<file path="src/rtl/uart_pkg.sv">
// ----------------------------------------------------------------------------
// uart_pkg
// Definitions shared by the UART receiver and transmitter: the line FSM state
// encoding, default clock and baud rates, the data width, and the helper
// that turns a clock/baud pair into clock cycles per bit.
// No ports (package).
// ----------------------------------------------------------------------------
package uart_pkg;

  localparam int unsigned UART_CLK_HZ_DEFAULT = 100_000_000;
  localparam int unsigned UART_BAUD_DEFAULT   = 115_200;
  localparam int unsigned UART_DATA_W         = 8;

  typedef enum logic [2:0] {
    S_IDLE  = 3'd0,
    S_START = 3'd1,
    S_DATA  = 3'd2,
    S_STOP  = 3'd3,
    S_BREAK = 3'd4
  } uart_state_t;

  // Integer division on purpose: the small residual baud error is absorbed
  // by sampling at mid-bit.
  function automatic int unsigned uart_cycles_per_bit(input int unsigned clk_hz,
                                                      input int unsigned baud);
    return clk_hz / baud;
  endfunction

endpackage

</file>
<file path="src/rtl/uart_sync.sv">
// ----------------------------------------------------------------------------
// uart_sync
// Two-flop synchroniser for a single asynchronous input. The reset value is a
// parameter so idle-high serial lines and idle-low switch inputs can share it.
// Ports:
//   clk      in  1  system clock
//   reset_n  in  1  asynchronous active-low reset
//   i_d      in  1  asynchronous input
//   o_q      out 1  input synchronised to clk
// ----------------------------------------------------------------------------
module uart_sync #(
  parameter logic RST_VAL = 1'b1
) (
  input  logic clk,
  input  logic reset_n,
  input  logic i_d,
  output logic o_q
);

  logic r_meta;
  logic r_sync;

  always_ff @(posedge clk or negedge reset_n) begin
    if (!reset_n) begin
      r_meta <= RST_VAL;
      r_sync <= RST_VAL;
    end else begin
      r_meta <= i_d;
      r_sync <= r_meta;
    end
  end

  assign o_q = r_sync;

endmodule

</file>
<file path="src/rtl/uart_rx.sv">
// ----------------------------------------------------------------------------
// uart_rx
// Asynchronous serial receiver: 8 data bits, LSB first, no parity, 1 stop bit,
// line idle high. The line is synchronised, the start bit is validated at
// mid-bit, every data bit is sampled at mid-bit, and good bytes are presented
// through a one-entry holding register with a valid/ready handshake.
//
// State table
//   S_IDLE  | line idle, counters held at 0, waiting for a falling edge
//   S_START | half-bit wait, then confirm the start bit is still low
//   S_DATA  | sample 8 data bits, one per bit period
//   S_STOP  | sample the stop bit; deliver the byte or flag a framing error
//   S_BREAK | line held low after a framing error; wait for it to go high
//
// Ports:
//   clk        in  1  system clock, all state on its rising edge
//   reset_n    in  1  asynchronous active-low reset
//   rx         in  1  serial line, asynchronous to clk
//   data       out 8  received byte, meaningful while valid is high
//   valid      out 1  holding register full
//   ready      in  1  consumer accepts the byte when valid && ready
//   frame_err  out 1  one-cycle pulse: stop bit sampled low
//   overrun    out 1  one-cycle pulse: good byte dropped, holding reg full
// ----------------------------------------------------------------------------
module uart_rx
  import uart_pkg::*;
#(
  parameter int unsigned CLK_HZ = UART_CLK_HZ_DEFAULT,
  parameter int unsigned BAUD   = UART_BAUD_DEFAULT
) (
  input  logic                   clk,
  input  logic                   reset_n,
  input  logic                   rx,
  output logic [UART_DATA_W-1:0] data,
  output logic                   valid,
  input  logic                   ready,
  output logic                   frame_err,
  output logic                   overrun
);

  localparam int unsigned C  = uart_cycles_per_bit(CLK_HZ, BAUD);
  localparam int unsigned H  = C / 2;
  localparam int unsigned CW = $clog2(C);
  localparam int unsigned BW = $clog2(UART_DATA_W);

  localparam logic [CW-1:0] CNT_BIT  = CW'(C - 1);
  localparam logic [CW-1:0] CNT_HALF = CW'(H - 1);
  localparam logic [CW-1:0] CNT_ONE  = CW'(1);
  localparam logic [BW-1:0] LAST_BIT = BW'(UART_DATA_W - 1);

  if (C < 4) begin : g_baud_check
    $error("uart_rx: CLK_HZ/BAUD must be at least 4");
  end

  logic                   w_rxs;
  uart_state_t            r_state;
  logic [CW-1:0]          r_cnt;
  logic [BW-1:0]          r_bit_idx;
  logic [UART_DATA_W-1:0] r_shift;
  logic [UART_DATA_W-1:0] r_data;
  logic                   r_valid;
  logic                   r_frame_err;
  logic                   r_overrun;

  uart_sync #(
    .RST_VAL (1'b1)
  ) u_sync (
    .clk     (clk),
    .reset_n (reset_n),
    .i_d     (rx),
    .o_q     (w_rxs)
  );

  always_ff @(posedge clk or negedge reset_n) begin
    if (!reset_n) begin
      r_state     <= S_IDLE;
      r_cnt       <= '0;
      r_bit_idx   <= '0;
      r_shift     <= '0;
      r_data      <= '0;
      r_valid     <= 1'b0;
      r_frame_err <= 1'b0;
      r_overrun   <= 1'b0;
    end else begin
      r_frame_err <= 1'b0;
      r_overrun   <= 1'b0;

      // Consumption; a delivery later in this block overrides it.
      if (r_valid && ready) begin
        r_valid <= 1'b0;
      end

      case (r_state)
        S_IDLE: begin
          r_cnt     <= '0;
          r_bit_idx <= '0;
          if (!w_rxs) begin
            r_state <= S_START;
            r_cnt   <= CNT_HALF;
          end
        end

        S_START: begin
          if (r_cnt == '0) begin
            if (w_rxs) begin
              // Low pulse shorter than half a bit: treat as noise.
              r_state <= S_IDLE;
            end else begin
              r_state   <= S_DATA;
              r_cnt     <= CNT_BIT;
              r_bit_idx <= '0;
            end
          end else begin
            r_cnt <= r_cnt - CNT_ONE;
          end
        end

        S_DATA: begin
          if (r_cnt == '0) begin
            // Right shift: the first (LSB) bit ends up at bit 0.
            r_shift <= {w_rxs, r_shift[UART_DATA_W-1:1]};
            r_cnt   <= CNT_BIT;
            if (r_bit_idx == LAST_BIT) begin
              r_state <= S_STOP;
            end else begin
              r_bit_idx <= r_bit_idx + BW'(1);
            end
          end else begin
            r_cnt <= r_cnt - CNT_ONE;
          end
        end

        S_STOP: begin
          if (r_cnt == '0) begin
            if (w_rxs) begin
              // Re-arm at mid-stop so a back-to-back start edge is not missed.
              r_state <= S_IDLE;
              if (!r_valid || ready) begin
                r_data  <= r_shift;
                r_valid <= 1'b1;
              end else begin
                r_overrun <= 1'b1;
              end
            end else begin
              r_frame_err <= 1'b1;
              r_state     <= S_BREAK;
            end
          end else begin
            r_cnt <= r_cnt - CNT_ONE;
          end
        end

        S_BREAK: begin
          // A held-low line must not be read as a stream of new start bits.
          if (w_rxs) begin
            r_state <= S_IDLE;
          end
        end

        default: begin
          r_state <= S_IDLE;
        end
      endcase
    end
  end

  assign data      = r_data;
  assign valid     = r_valid;
  assign frame_err = r_frame_err;
  assign overrun   = r_overrun;

endmodule

</file>
<file path="config.mk">
export PLATFORM = asap7
export DESIGN_NAME = uart_rx
export DESIGN_NICKNAME = d
export VERILOG_FILES = /design/src/rtl/uart_pkg.sv /design/src/rtl/uart_sync.sv /design/src/rtl/uart_rx.sv
export SDC_FILE = /design/constraint.sdc
export NUM_CORES = 1
export LEC_CHECK = 0
export ABC_AREA = 0
export BUFFER_PORTS_ARGS = -buffer_cell BUFx2_ASAP7_75t_R
export CAP_MARGIN = 20
export CORE_MARGIN = 1
export CORE_UTILIZATION = 45
export CORNER = BC
export CTS_BUF_LIST = BUFx4_ASAP7_75t_R BUFx8_ASAP7_75t_R BUFx16f_ASAP7_75t_R
export DETAILED_ROUTE_END_ITERATION = 12
export MAX_ROUTING_LAYER = M5
export PLACE_DENSITY = 0.65
export SETUP_SLACK_MARGIN = 20.0
export SLEW_MARGIN = 20
export SYNTH_ARGS = -nofsm -noshare
export SYNTH_HDL_FRONTEND = slang
export SYNTH_SLANG_ARGS = --single-unit
</file>
<file path="constraint.sdc">
# times in ps, capacitances in fF
create_clock -name clk -period 345 [get_ports clk]
set_clock_uncertainty 10 [all_clocks]
set_input_delay 69 -clock clk [delete_from_list [all_inputs] [get_ports clk]]
set_output_delay 69 -clock clk [all_outputs]
set_load 2 [all_outputs]
</file>
==> summary.md, run 1 <==
| Metric | Value |
|---|---|
| # IOs | `15` |
| Leakage | `about 16 nW` |
| Core ar. | `slightly above 60 µm²` |
| Synth top area cells | `DFFASRHQNx1, NAND2x1, OA21x2, AND3x1, AO21x1` |
| Final wirelength | `437 µm` |
| Detail Placement HPWL | `roughly 310 µm` |
| Residual DRC count | `0` |
| Worst Max-Slew Pin Slew | `123 ps` |
| Setup WS post-layout | `approximately 100 ps` |
| Antenna Cells | `0` |
| Switching Power | `just under 60 µW` |
| Pwr/cell area | `between 6000 and 7000 mW/mm²` |
| Yosys top cell area share | `about half` |
| Highest-delay cell along the critical path | `AND3x1` |
| Critical path's top delay family | `simple AND/OR/NAND/NOR gates` |
| Fill cells | `344` |
| F_max | `4150 MHz` |
| Inserted Clock Buffers | `5` |
| CP max stage delay | `57 ps` |
| Share of synthesized registers carrying an async set or reset | `100%` |
| Yosys warning total | `1` |
| Chip Width | `between 9 and 10 µm` |
| M4 wire length | `34 µm` |
| Crit-path cells | `AND4x1 > AND4x1 > AND3x1 > OA21x2` |
| Global-route wire length before repair | `between 700 and 800 µm` |
| Hold buffers post-CTS | `0` |
| Fin crit share | `around 70%` |
| Compound-gate portion of the synthesized area | `between 20% and 30%` |
| DRT M2 WL | `~190 µm` |
| Mapped Cells | `between 150 and 200` |
| Cell row count | `29` |
| Vias per cell | `roughly 6.0` |
| # Max-Cap Violations | `0` |
| Tmin final | `between 200 and 250 ps` |
| CTS sink count | `37` |
| Gpl congestion | `between 0.5 and 0.6` |
| Endpoint class of the critical path | `flip-flop` |
| Final TNS setup | `0 ps` |
| Mapped cell area | `28.4 µm²` |
| Count leader, synth | `DFFASRHQNx1` |
| Xor/xnor share of the synthesized area | `less than 1%` |
| Layout Nets | `about 240` |
| Top Metal Used | `M5` |
| Combinational fraction of design power | `approximately 4.2%` |
| Syn-to-layout area delta | `13.5%` |
| Worst setup SP type | `flip-flop` |
| Syn avg cell area | `about 0.15 µm²` |
| Synth top cells by count | `DFFASRHQNx1, INVx1, NAND2x1` |
| Largest net degree at the start of global routing | `38` |
| Ys flop type | `DFFASRHQNx1` |
| Via count | `about 1800` |
| RSZ-0062 raised after global routing | `false` |
| Flop pwr share | `45.9%` |
| Unique masters post-synth | `31` |
| Post-Place Worst Slack | `~110 ps` |
| Initial Utilization | `roughly 46%` |
| FF-to-FF path depth | `4` |
| Clk root buf | `BUFx4` |
| H-tree level count | `2` |
| WP data required | `approximately 360 ps` |
| Sw Ratio | `27.7%` |
| WL per Instance | `1.47 µm` |
| Clk network pwr share | `between 40% and 50%` |
| Cell mode on critical path | `AND4x1` |
| Levels on crit path | `4` |
| Clock transition at path regs | `15 ps` |
| Outcome | `finished, final reports clean` |
| Critical path peak fanout | `16` |
| Post-synthesis register bit count | `37` |
| TritonCTS clock tree | `done` |
| Main combinational cell family by area after synthesis | `compound AO/OA/AOI/OAI gates` |
| WP buf/inv | `0` |
| DIE AREA | `99.0 µm²` |
| Hold Path Class | `input port to flip-flop` |
| Layout cell share with drive strength beyond 1 | `approximately a fifth` |
| Skew-Pair Late Insertion Delay | `41 ps` |
| Worst Path Arrival | `~260 ps` |
| Final antenna-violating net count | `0` |
| Simple-gate share of the synthesized area | `around a fifth` |
| Gr usage total | `approximately 7.6%` |
| 1st-pass router iterations | `4` |
| Initial DRC count | `42` |
| Post-CTS Setup Inserts | `0` |
| Synth area leader | `DFFASRHQNx1` |
| GRT Residual Overflow | `0` |
| Power Internal | `between 150 and 200 µW` |
| Adder-Cell Fraction of Synth Area | `0%` |
| Port Buffer Count | `14` |
| Clk buf depth | `2` |
| Vias in the first global route | `about 1700` |
| Final Util | `a little over half` |
| Total power | `208 µW` |
| Maximum VDD drop | `slightly above 2 mV` |
| Post-cts sizing count | `0` |
| Worst Setup Path Type | `flip-flop to flip-flop` |
| Count of final setup violators | `0` |
| Final hold vios | `0` |
| Seq/Total Area, Yosys | `roughly half` |
| Slew HR | `61.5%` |
| Die Span Y | `9.95 µm` |
| M3 wire len | `roughly 200 µm` |
| Fin. max-slew vios | `0` |
| Hold path depth | `1` |
## routing by layer
layer | global-route usage [%] | vias up
M4 | 2.15 | 8
M7 | - | -
M3 | 11.1 | 69
M1 | - | 711
M2 | 13.7 | 1008
M6 | - | 0
M5 | 1.73 | 0
## state kept, by name, indices dropped and copies added (netlist names), 3 cells and up
signal	count
data	8
r_shift	8
r_cnt	10
r_state	3
r_bit_idx	3
## cell usage in the layout (no fill, tap or decap), types with 2 or more instances in the layout
master,synthesis,layout
NOR2x1,2,2
AND2x2,5,5
AOI22x1,2,2
TIEHIx1,1,37
BUFx2,5,14
AND4x1,7,7
NAND2x1,20,20
AND5x1,2,2
OR3x1,3,3
OAI21x1,6,6
AO21x1,15,15
OA211x2,4,4
AO221x1,2,2
OAI22x1,2,2
BUFx4,0,6
AOI21x1,10,10
AND3x1,15,15
OA21x2,15,15
INVx1,25,25
DFFASRHQNx1,37,37
## final timing paths
kind / start / to / slack, ps
hold reg to reg: u_sync.r_meta$_DFF_PN1_ / u_sync.o_q$_DFF_PN1_ / 22
max in group asynchronous: reset_n / u_sync.o_q$_DFF_PN1_ / 241
setup reg to reg: r_cnt[0]$_DFFE_PN0P_ / data[2]$_DFFE_PN0P_ / 104
hold / removal: rx / u_sync.r_meta$_DFF_PN1_ / 16
setup / recovery: r_cnt[0]$_DFFE_PN0P_ / data[2]$_DFFE_PN0P_ / 104
min in group asynchronous: reset_n / r_bit_idx[0]$_DFFE_PN0P_ / 38
## cell type report
| type | count | area, µm² | area share [%] |
|---|---|---|---|
| Tap cell | 58 | 1.69 | 5.24 |
| Inverter | 25 | 1.09 | 3.39 |
| Sequential cell | 37 | 14.0 | 43.5 |
| Timing Repair Buffer | 14 | 1.02 | 3.16 |
| Tie cell | 37 | 1.62 | 5.01 |
| Multi-Input combinational cell | 119 | 12.0 | 37.3 |
| Clock buffer | 7 | 0.787 | 2.44 |
## power by group through the flow
| stage | logic, mW | clock network, mW | registers [mW] |
|---|---|---|---|
| 2_1_floorplan | 0.00537 | 0 | 0.0976 |
| 5_1_grt | 0.00964 | 0.110 | 0.0956 |
| 3_5_place_dp | 0.00871 | 0 | 0.0983 |
| 4_1_cts | 0.00871 | 0.106 | 0.0957 |
| 6_report | 0.00875 | 0.104 | 0.0957 |
| 3_3_place_gp | 0.00868 | 0 | 0.0983 |
## stage by stage
stage	hold slack (ps)	cell area, µm²	cells
after global placement	21.7	31.5	290
final	15.8	32.3	297
after global routing	13.9	32.3	297
after detailed placement	21.5	31.5	290
after floorplan	20.8	30.0	229
after CTS	15.3	32.3	297
## cells by family after synthesis
family                 after synthesis
XOR/XNOR                             1
other                                1
buffers and inverters               36
AO/OA/AOI/OAI                       59
flip-flops                          37
AND/OR/NAND/NOR                     59
Note: power is estimated with default switching activity, not from simulation.
==> run 2: changes to the inputs <==
==> constraint.sdc (replaced) <==
# times in ps, capacitances in fF
create_clock -name clk -period 230 [get_ports clk]
set_clock_uncertainty 10 [all_clocks]
set_input_delay 46 -clock clk [delete_from_list [all_inputs] [get_ports clk]]
set_output_delay 46 -clock clk [all_outputs]
set_load 2 [all_outputs]
==> run 2 against run 1 <==
Sequential share of layout area fell by 1.6 points. Count of clock-buffer cells in the layout unchanged. Core utilization grew 1.9 points. Fmax rose by 18%. First-iteration DRC count rose by 67%. Flip-flop and latch count is the same. Critical path depth is 1 higher. Worst hold slack got worse by 11 ps. Sequential power is 49% higher. Critical endpoint is now data[1]$_DFFE_PN0P_. Largest cell class unchanged.
==> summary.md, run 2 (synthesis results as in run 1) <==
| Metric | Value |
|---|---|
| Outcome | `finished, final reports clean (unchanged)` |
| Critical path peak fanout | `16 (unchanged)` |
| Vias in the first global route | `1687 (was 1685)` |
| Die Span Y | `9.95 µm (unchanged)` |
| Cell row count | `29 (unchanged)` |
| Gr usage total | `7.81% (was 7.63%)` |
| WP buf/inv | `1 (was 0)` |
| # IOs | `15 (unchanged)` |
| Inserted Clock Buffers | `5 (unchanged)` |
| Global-route wire length before repair | `768 µm (was 745 µm)` |
| 1st-pass router iterations | `2 (was 4)` |
| Total power | `329 µW (was 208 µW)` |
| FF-to-FF Start | `r_cnt[1]$_DFFE_PN0P_ (was r_cnt[0]$_DFFE_PN0P_)` |
| Gpl congestion | `0.594 (was 0.573)` |
| Layout cell share with drive strength beyond 1 | `25.8% (was 20.9%)` |
| Core ar. | `61.7 µm² (unchanged)` |
| Final hold vios | `0 (unchanged)` |
| RSZ-0062 raised after global routing | `false (unchanged)` |
| Worst setup SP type | `flip-flop (unchanged)` |
| Hold Path Class | `input port to flip-flop (unchanged)` |
| CP Launch Point | `r_cnt[1]$_DFFE_PN0P_ (was r_cnt[0]$_DFFE_PN0P_)` |
| DIE AREA | `99.0 µm² (unchanged)` |
| Hold Startpoint | `rx (unchanged)` |
| Top Metal Used | `M5 (unchanged)` |
| Most frequent cells in the layout | `DFFASRHQNx1, TIEHIx1, INVx1 (unchanged)` |
| TritonCTS clock tree | `done (unchanged)` |
| Final TNS setup | `0 ps (unchanged)` |
| Worst Max-Slew Pin Slew | `123 ps (about the same)` |
| WL per Instance | `1.47 µm (about the same)` |
| Antenna Cells | `0 (unchanged)` |
| Max reg flops | `10 (unchanged)` |
| Worst Path Arrival | `223 ps (was 259 ps)` |
| Port Buffer Count | `14 (unchanged)` |
| # Max-Cap Violations | `0 (unchanged)` |
| Largest net degree at the start of global routing | `38 (unchanged)` |
| Critical path's top delay family | `simple AND/OR/NAND/NOR gates (unchanged)` |
| Vias per cell | `6.29 (was 6.05)` |
| Crit-path cells | `AND4x2 > AND4x1 > AND3x1 > BUFx3 > OA21x2 (was AND4x1 > AND4x1 > AND3x1 > OA21x2)` |
| Worst Setup Path Type | `flip-flop to flip-flop (unchanged)` |
| GRT Residual Overflow | `0 (unchanged)` |
| Initial DRC count | `70 (was 42)` |
| Skew-Pair Late Insertion Delay | `41 ps (about the same)` |
| Count of final setup violators | `0 (unchanged)` |
| Clock transition at path regs | `16 ps (was 15 ps)` |
| Highest-delay cell along the critical path | `DFFASRHQNx1 (was AND3x1)` |
| Leakage | `17.8 nW (was 16.3 nW)` |
| Via count | `1950 (was 1796)` |
| Endpoint class of the critical path | `flip-flop (unchanged)` |
| Final instance area | `33.5 µm² (was 32.3 µm²)` |
| Slew HR | `61.5% (about the same)` |
| Clk root buf | `BUFx4 (unchanged)` |
| M4 wire length | `39 µm (was 34 µm)` |
| CTS sink count | `37 (unchanged)` |
| CP max stage delay | `51 ps (was 57 ps)` |
| Final wirelength | `455 µm (was 437 µm)` |
| Residual DRC count | `0 (unchanged)` |
| Dpl cell area | `32.5 µm² (was 31.5 µm²)` |
| M3 wire len | `209 µm (was 206 µm)` |
| DRT M2 WL | `194 µm (was 187 µm)` |
| H-tree level count | `2 (unchanged)` |
| Pwr/cell area | `9820 mW/mm² (was 6450 mW/mm²)` |
| Chip Width | `9.95 µm (unchanged)` |
| Syn-to-layout area delta | `17.7% (was 13.5%)` |
| Clk buf depth | `2 (unchanged)` |
| Detail Placement HPWL | `330 µm (was 313 µm)` |
| Layout Nets | `255 (was 243)` |
| Final antenna-violating net count | `0 (unchanged)` |
| F_max | `4890 MHz (was 4150 MHz)` |
| Initial Utilization | `46.1% (unchanged)` |
| Fin crit share | `89.0% (was 69.8%)` |
| Tmin final | `205 ps (was 241 ps)` |
| Fin. max-slew vios | `0 (unchanged)` |
| Most flops, register | `r_cnt (unchanged)` |
| WP data required | `249 ps (was 363 ps)` |
| Maximum VDD drop | `3.12 mV (was 2.02 mV)` |
==> run 2: cell types whose count changed in the layout (fill, tap and decap cells not counted), sizes merged <==
cell,delta
BUF,+12
INV,+1
==> run 2: repair_timing <==
action	CTS	global route
hold endpoints to repair	1	0
setup buffers	0	0
endpoints found under the setup margin	0	15
hold buffers	1	0
resized for setup	0	2
==> run 2: layer usage <==
layer / global-route usage [%] / vias up
M1: - / 736
M2: 14.9 / 1120
M3: 10.9 / 84
M4: 1.61 / 10
M5: 2.11 / 0
M6: - / 0
M7: - / -
==> run 2: path summary, 6_finish.rpt <==
path / endpoint / slack, ps / cells after the start
max: data[1]$_DFFE_PN0P_ / 25 / 5
min: u_sync.r_meta$_DFF_PN1_ / 4 / 2
max reg2reg: data[1]$_DFFE_PN0P_ / 25 / 5
min reg2reg: u_sync.o_q$_DFF_PN1_ / 22 / 1
max in group asynchronous: u_sync.r_meta$_DFF_PN1_ / 146 / 1
min in group asynchronous: r_bit_idx[1]$_DFFE_PN0P_ / 17 / 1
==> run 2: power by group <==
group          switching [mW]  internal [mW]
clock                  0.0791         0.0923
sequential           0.000758          0.142
combinational          0.0120        0.00233
total                  0.0918          0.237
==> run 2: layout make-up <==
type	instances	area, µm²
sequential	37	14.0
multi-input combinational	119	12.1
timing repair buffer	26	2.06
fill	322	28.3
tap	58	1.69
tie	37	1.62
clock inverter	1	0.0583
inverter	25	1.09
clock buffer	7	0.860
==> run 2: through the flow <==
stage,hold WS (ps),instances,setup WS (ps),util [%]
2_1_floorplan,10.2,229,25.9,-
3_3_place_gp,21.8,301,19.8,52.6
3_5_place_dp,21.6,301,21.3,52.6
4_1_cts,3.43,310,20.3,54.2
5_1_grt,2.99,310,21.3,54.2
6_report,4.41,310,25.4,54.2
==> run 3: changes to the inputs <==
==> constraint.sdc (replaced) <==
# times in ps, capacitances in fF
create_clock -name clk -period 220 [get_ports clk]
set_clock_uncertainty 10 [all_clocks]
set_input_delay 44 -clock clk [delete_from_list [all_inputs] [get_ports clk]]
set_output_delay 44 -clock clk [all_outputs]
set_load 2 [all_outputs]
==> run 3 against run 2 <==
First-iteration DRC count down 26%. Count of clock-buffer cells in the layout decreased by 1. Critical endpoint is now r_cnt[4]$_DFFE_PN0P_. Largest power group unchanged. Critical path type unchanged. Final area rose by 1.5%.
==> summary.md, run 3 (synthesis results as in run 1) <==
| Metric | Value |
|---|---|
| Final TNS setup | `0 ps (unchanged)` |
| Slew HR | `60.1% (was 61.5%)` |
| Most flops, register | `r_cnt (unchanged)` |
| Via count | `1896 (was 1950)` |
| Worst Path Arrival | `214 ps (was 223 ps)` |
| Gpl congestion | `0.566 (was 0.594)` |
| Layout Nets | `261 (was 255)` |
| DRT M2 WL | `193 µm (was 194 µm)` |
| RR Endpoint | `r_cnt[4]$_DFFE_PN0P_ (was data[1]$_DFFE_PN0P_)` |
| Final hold vios | `0 (unchanged)` |
| Die Span Y | `9.95 µm (unchanged)` |
| GRT Residual Overflow | `0 (unchanged)` |
| Outcome | `finished, final reports clean (unchanged)` |
| Sw Ratio | `30.8% (was 27.9%)` |
| Largest net degree at the start of global routing | `38 (unchanged)` |
| Vias in the first global route | `1727 (was 1687)` |
| DIE AREA | `99.0 µm² (unchanged)` |
| Final instance area | `34.0 µm² (was 33.5 µm²)` |
| Worst setup SP type | `flip-flop (unchanged)` |
| Max reg flops | `10 (unchanged)` |
| H-tree level count | `2 (unchanged)` |
| Antenna Cells | `0 (unchanged)` |
| Pwr/cell area | `9830 mW/mm² (was 9820 mW/mm²)` |
| CTS sink count | `37 (unchanged)` |
| Clk buf depth | `2 (unchanged)` |
| CP Launch Point | `r_state[1]$_DFFE_PN0P_ (was r_cnt[1]$_DFFE_PN0P_)` |
| FF-to-FF Start | `r_state[1]$_DFFE_PN0P_ (was r_cnt[1]$_DFFE_PN0P_)` |
| Endpoint class of the critical path | `flip-flop (unchanged)` |
| Residual DRC count | `0 (unchanged)` |
| Hold Path Class | `input port to asynchronous set/reset pin (was input port to flip-flop)` |
| Global-route wire length before repair | `795 µm (was 768 µm)` |
| R2r setup slk | `24 ps (was 25 ps)` |
| FF-to-FF path depth | `6 (was 5)` |
| WP data required | `238 ps (was 249 ps)` |
| Dpl cell area | `32.8 µm² (was 32.5 µm²)` |
| Critical path peak fanout | `6 (was 16)` |
| WL per Instance | `1.47 µm (about the same)` |
| Vias per cell | `6.00 (was 6.29)` |
| Flop pwr share | `44.6% (was 43.5%)` |
| Worst Max-Slew Pin Slew | `128 ps (was 123 ps)` |
| # IOs | `15 (unchanged)` |
| Grt M3 use | `11.4% (was 10.9%)` |
| Layout cell share with drive strength beyond 1 | `27.9% (was 25.8%)` |
| Core ar. | `61.7 µm² (unchanged)` |
| F_max | `5100 MHz (was 4890 MHz)` |
| Final wirelength | `463 µm (was 455 µm)` |
| Worst Setup Path Type | `flip-flop to flip-flop (unchanged)` |
| M3 wire len | `221 µm (was 209 µm)` |
| M4 wire length | `40 µm (was 39 µm)` |
| Maximum VDD drop | `3.08 mV (was 3.12 mV)` |
| Syn-to-layout area delta | `19.5% (was 17.7%)` |
| Power Internal | `231 µW (was 237 µW)` |
| Fin crit share | `89.1% (was 89.0%)` |
| Clk root buf | `BUFx4 (unchanged)` |
| Clock transition at path regs | `18 ps (was 16 ps)` |
| Leakage | `18.6 nW (was 17.8 nW)` |
| # Max-Cap Violations | `0 (unchanged)` |
| 1st-pass router iterations | `4 (was 2)` |
| Initial DRC count | `52 (was 70)` |
| M4 Use GR | `2.19% (was 1.61%)` |
| Detail Placement HPWL | `344 µm (was 330 µm)` |
| GR Util M2 | `15.0% (was 14.9%)` |
| Tmin final | `196 ps (was 205 ps)` |
| Count of final setup violators | `0 (unchanged)` |
| Fin. max-slew vios | `0 (unchanged)` |
| TritonCTS clock tree | `done (unchanged)` |
| Cell row count | `29 (unchanged)` |
| Skew-Pair Late Insertion Delay | `42 ps (was 41 ps)` |
| Switching Power | `103 µW (was 91.8 µW)` |
| Combinational fraction of design power | `4.7% (was 4.4%)` |
| Inserted Clock Buffers | `5 (unchanged)` |
| Chip Width | `9.95 µm (unchanged)` |
| Final antenna-violating net count | `0 (unchanged)` |
| Gr usage total | `8.04% (was 7.81%)` |
| Initial Utilization | `46.1% (unchanged)` |
| Clk network pwr share | `50.7% (was 52.1%)` |
| RSZ-0062 raised after global routing | `false (unchanged)` |
| GR peak layer | `M2 (unchanged)` |
| Port Buffer Count | `14 (unchanged)` |
| Most frequent cells in the layout | `DFFASRHQNx1, TIEHIx1, INVx1 (unchanged)` |
| Worst Setup EP | `r_cnt[4]$_DFFE_PN0P_ (was data[1]$_DFFE_PN0P_)` |
## run 3: worst min-delay path by stage
stage,depth (start not counted),startpoint,to
after floorplan,0,reset_n,u_sync.o_q$_DFF_PN1_
after global placement,1,u_sync.r_meta$_DFF_PN1_,u_sync.o_q$_DFF_PN1_
after detailed placement,1,u_sync.r_meta$_DFF_PN1_,u_sync.o_q$_DFF_PN1_
after CTS,2,rx,u_sync.r_meta$_DFF_PN1_
after global routing,3,ready,overrun$_DFF_PN0_
final,1,reset_n,r_bit_idx[0]$_DFFE_PN0P_
## run 3: metrics by stage
stage	setup WS (ps)	instances	util (%)	hold slack (ps)	power (mW)
3_5_place_dp	7.67	304	53.1	22.0	0.168
5_1_grt	20.4	316	55.1	10.1	0.346
4_1_cts	21.4	314	54.7	1.38	0.337
2_1_floorplan	15.9	229	-	8.21	0.162
3_3_place_gp	12.1	304	53.1	21.4	0.168
6_report	23.9	316	55.1	9.78	0.334
## run 3: cell type report
cell class / instances / area (µm²)
clock buffers: 6 / 0.685
clock inverters: 2 / 0.160
fillers: 338 / 27.7
inverters: 25 / 1.09
multi-input cells: 119 / 12.1
flip-flops and latches: 37 / 14.0
well taps: 58 / 1.69
tie cells: 37 / 1.62
repair buffers: 32 / 2.62
## run 3: timing repair
item	4_1_cts	5_1_grt
setup buffers	1	1
gates resized for setup	1	2
hold buffers	1	1
gates cloned	0	0
pin swaps	0	2
setup endpoints to repair	5	10
endpoints found under the hold margin	1	1
## run 3: worst max-delay path, cell delays in order, from the launching register on
cell         delay, ps
DFFASRHQNx1         55
BUFx3               23
NAND2x1             13
NAND2x1             20
AO21x2              22
AND3x1              21
AO221x1             16
## run 3: routing by layer
| layer | vias up | share of wire (%) |
|---|---|---|
| M1 | 748 | - |
| M2 | 1049 | 42 |
| M3 | 89 | 48 |
| M4 | 10 | 8.6 |
| M5 | 0 | 1.9 |
| M6 | 0 | 0 |
| M7 | - | 0 |
## run 3: power groups by stage
stage | sequential (mW) | combinational, mW | clock, mW
after floorplan | 0.153 | 0.00842 | 0
after global placement | 0.153 | 0.0150 | 0
after detailed placement | 0.153 | 0.0150 | 0
after CTS | 0.149 | 0.0154 | 0.172
after global routing | 0.149 | 0.0172 | 0.180
final | 0.149 | 0.0158 | 0.169
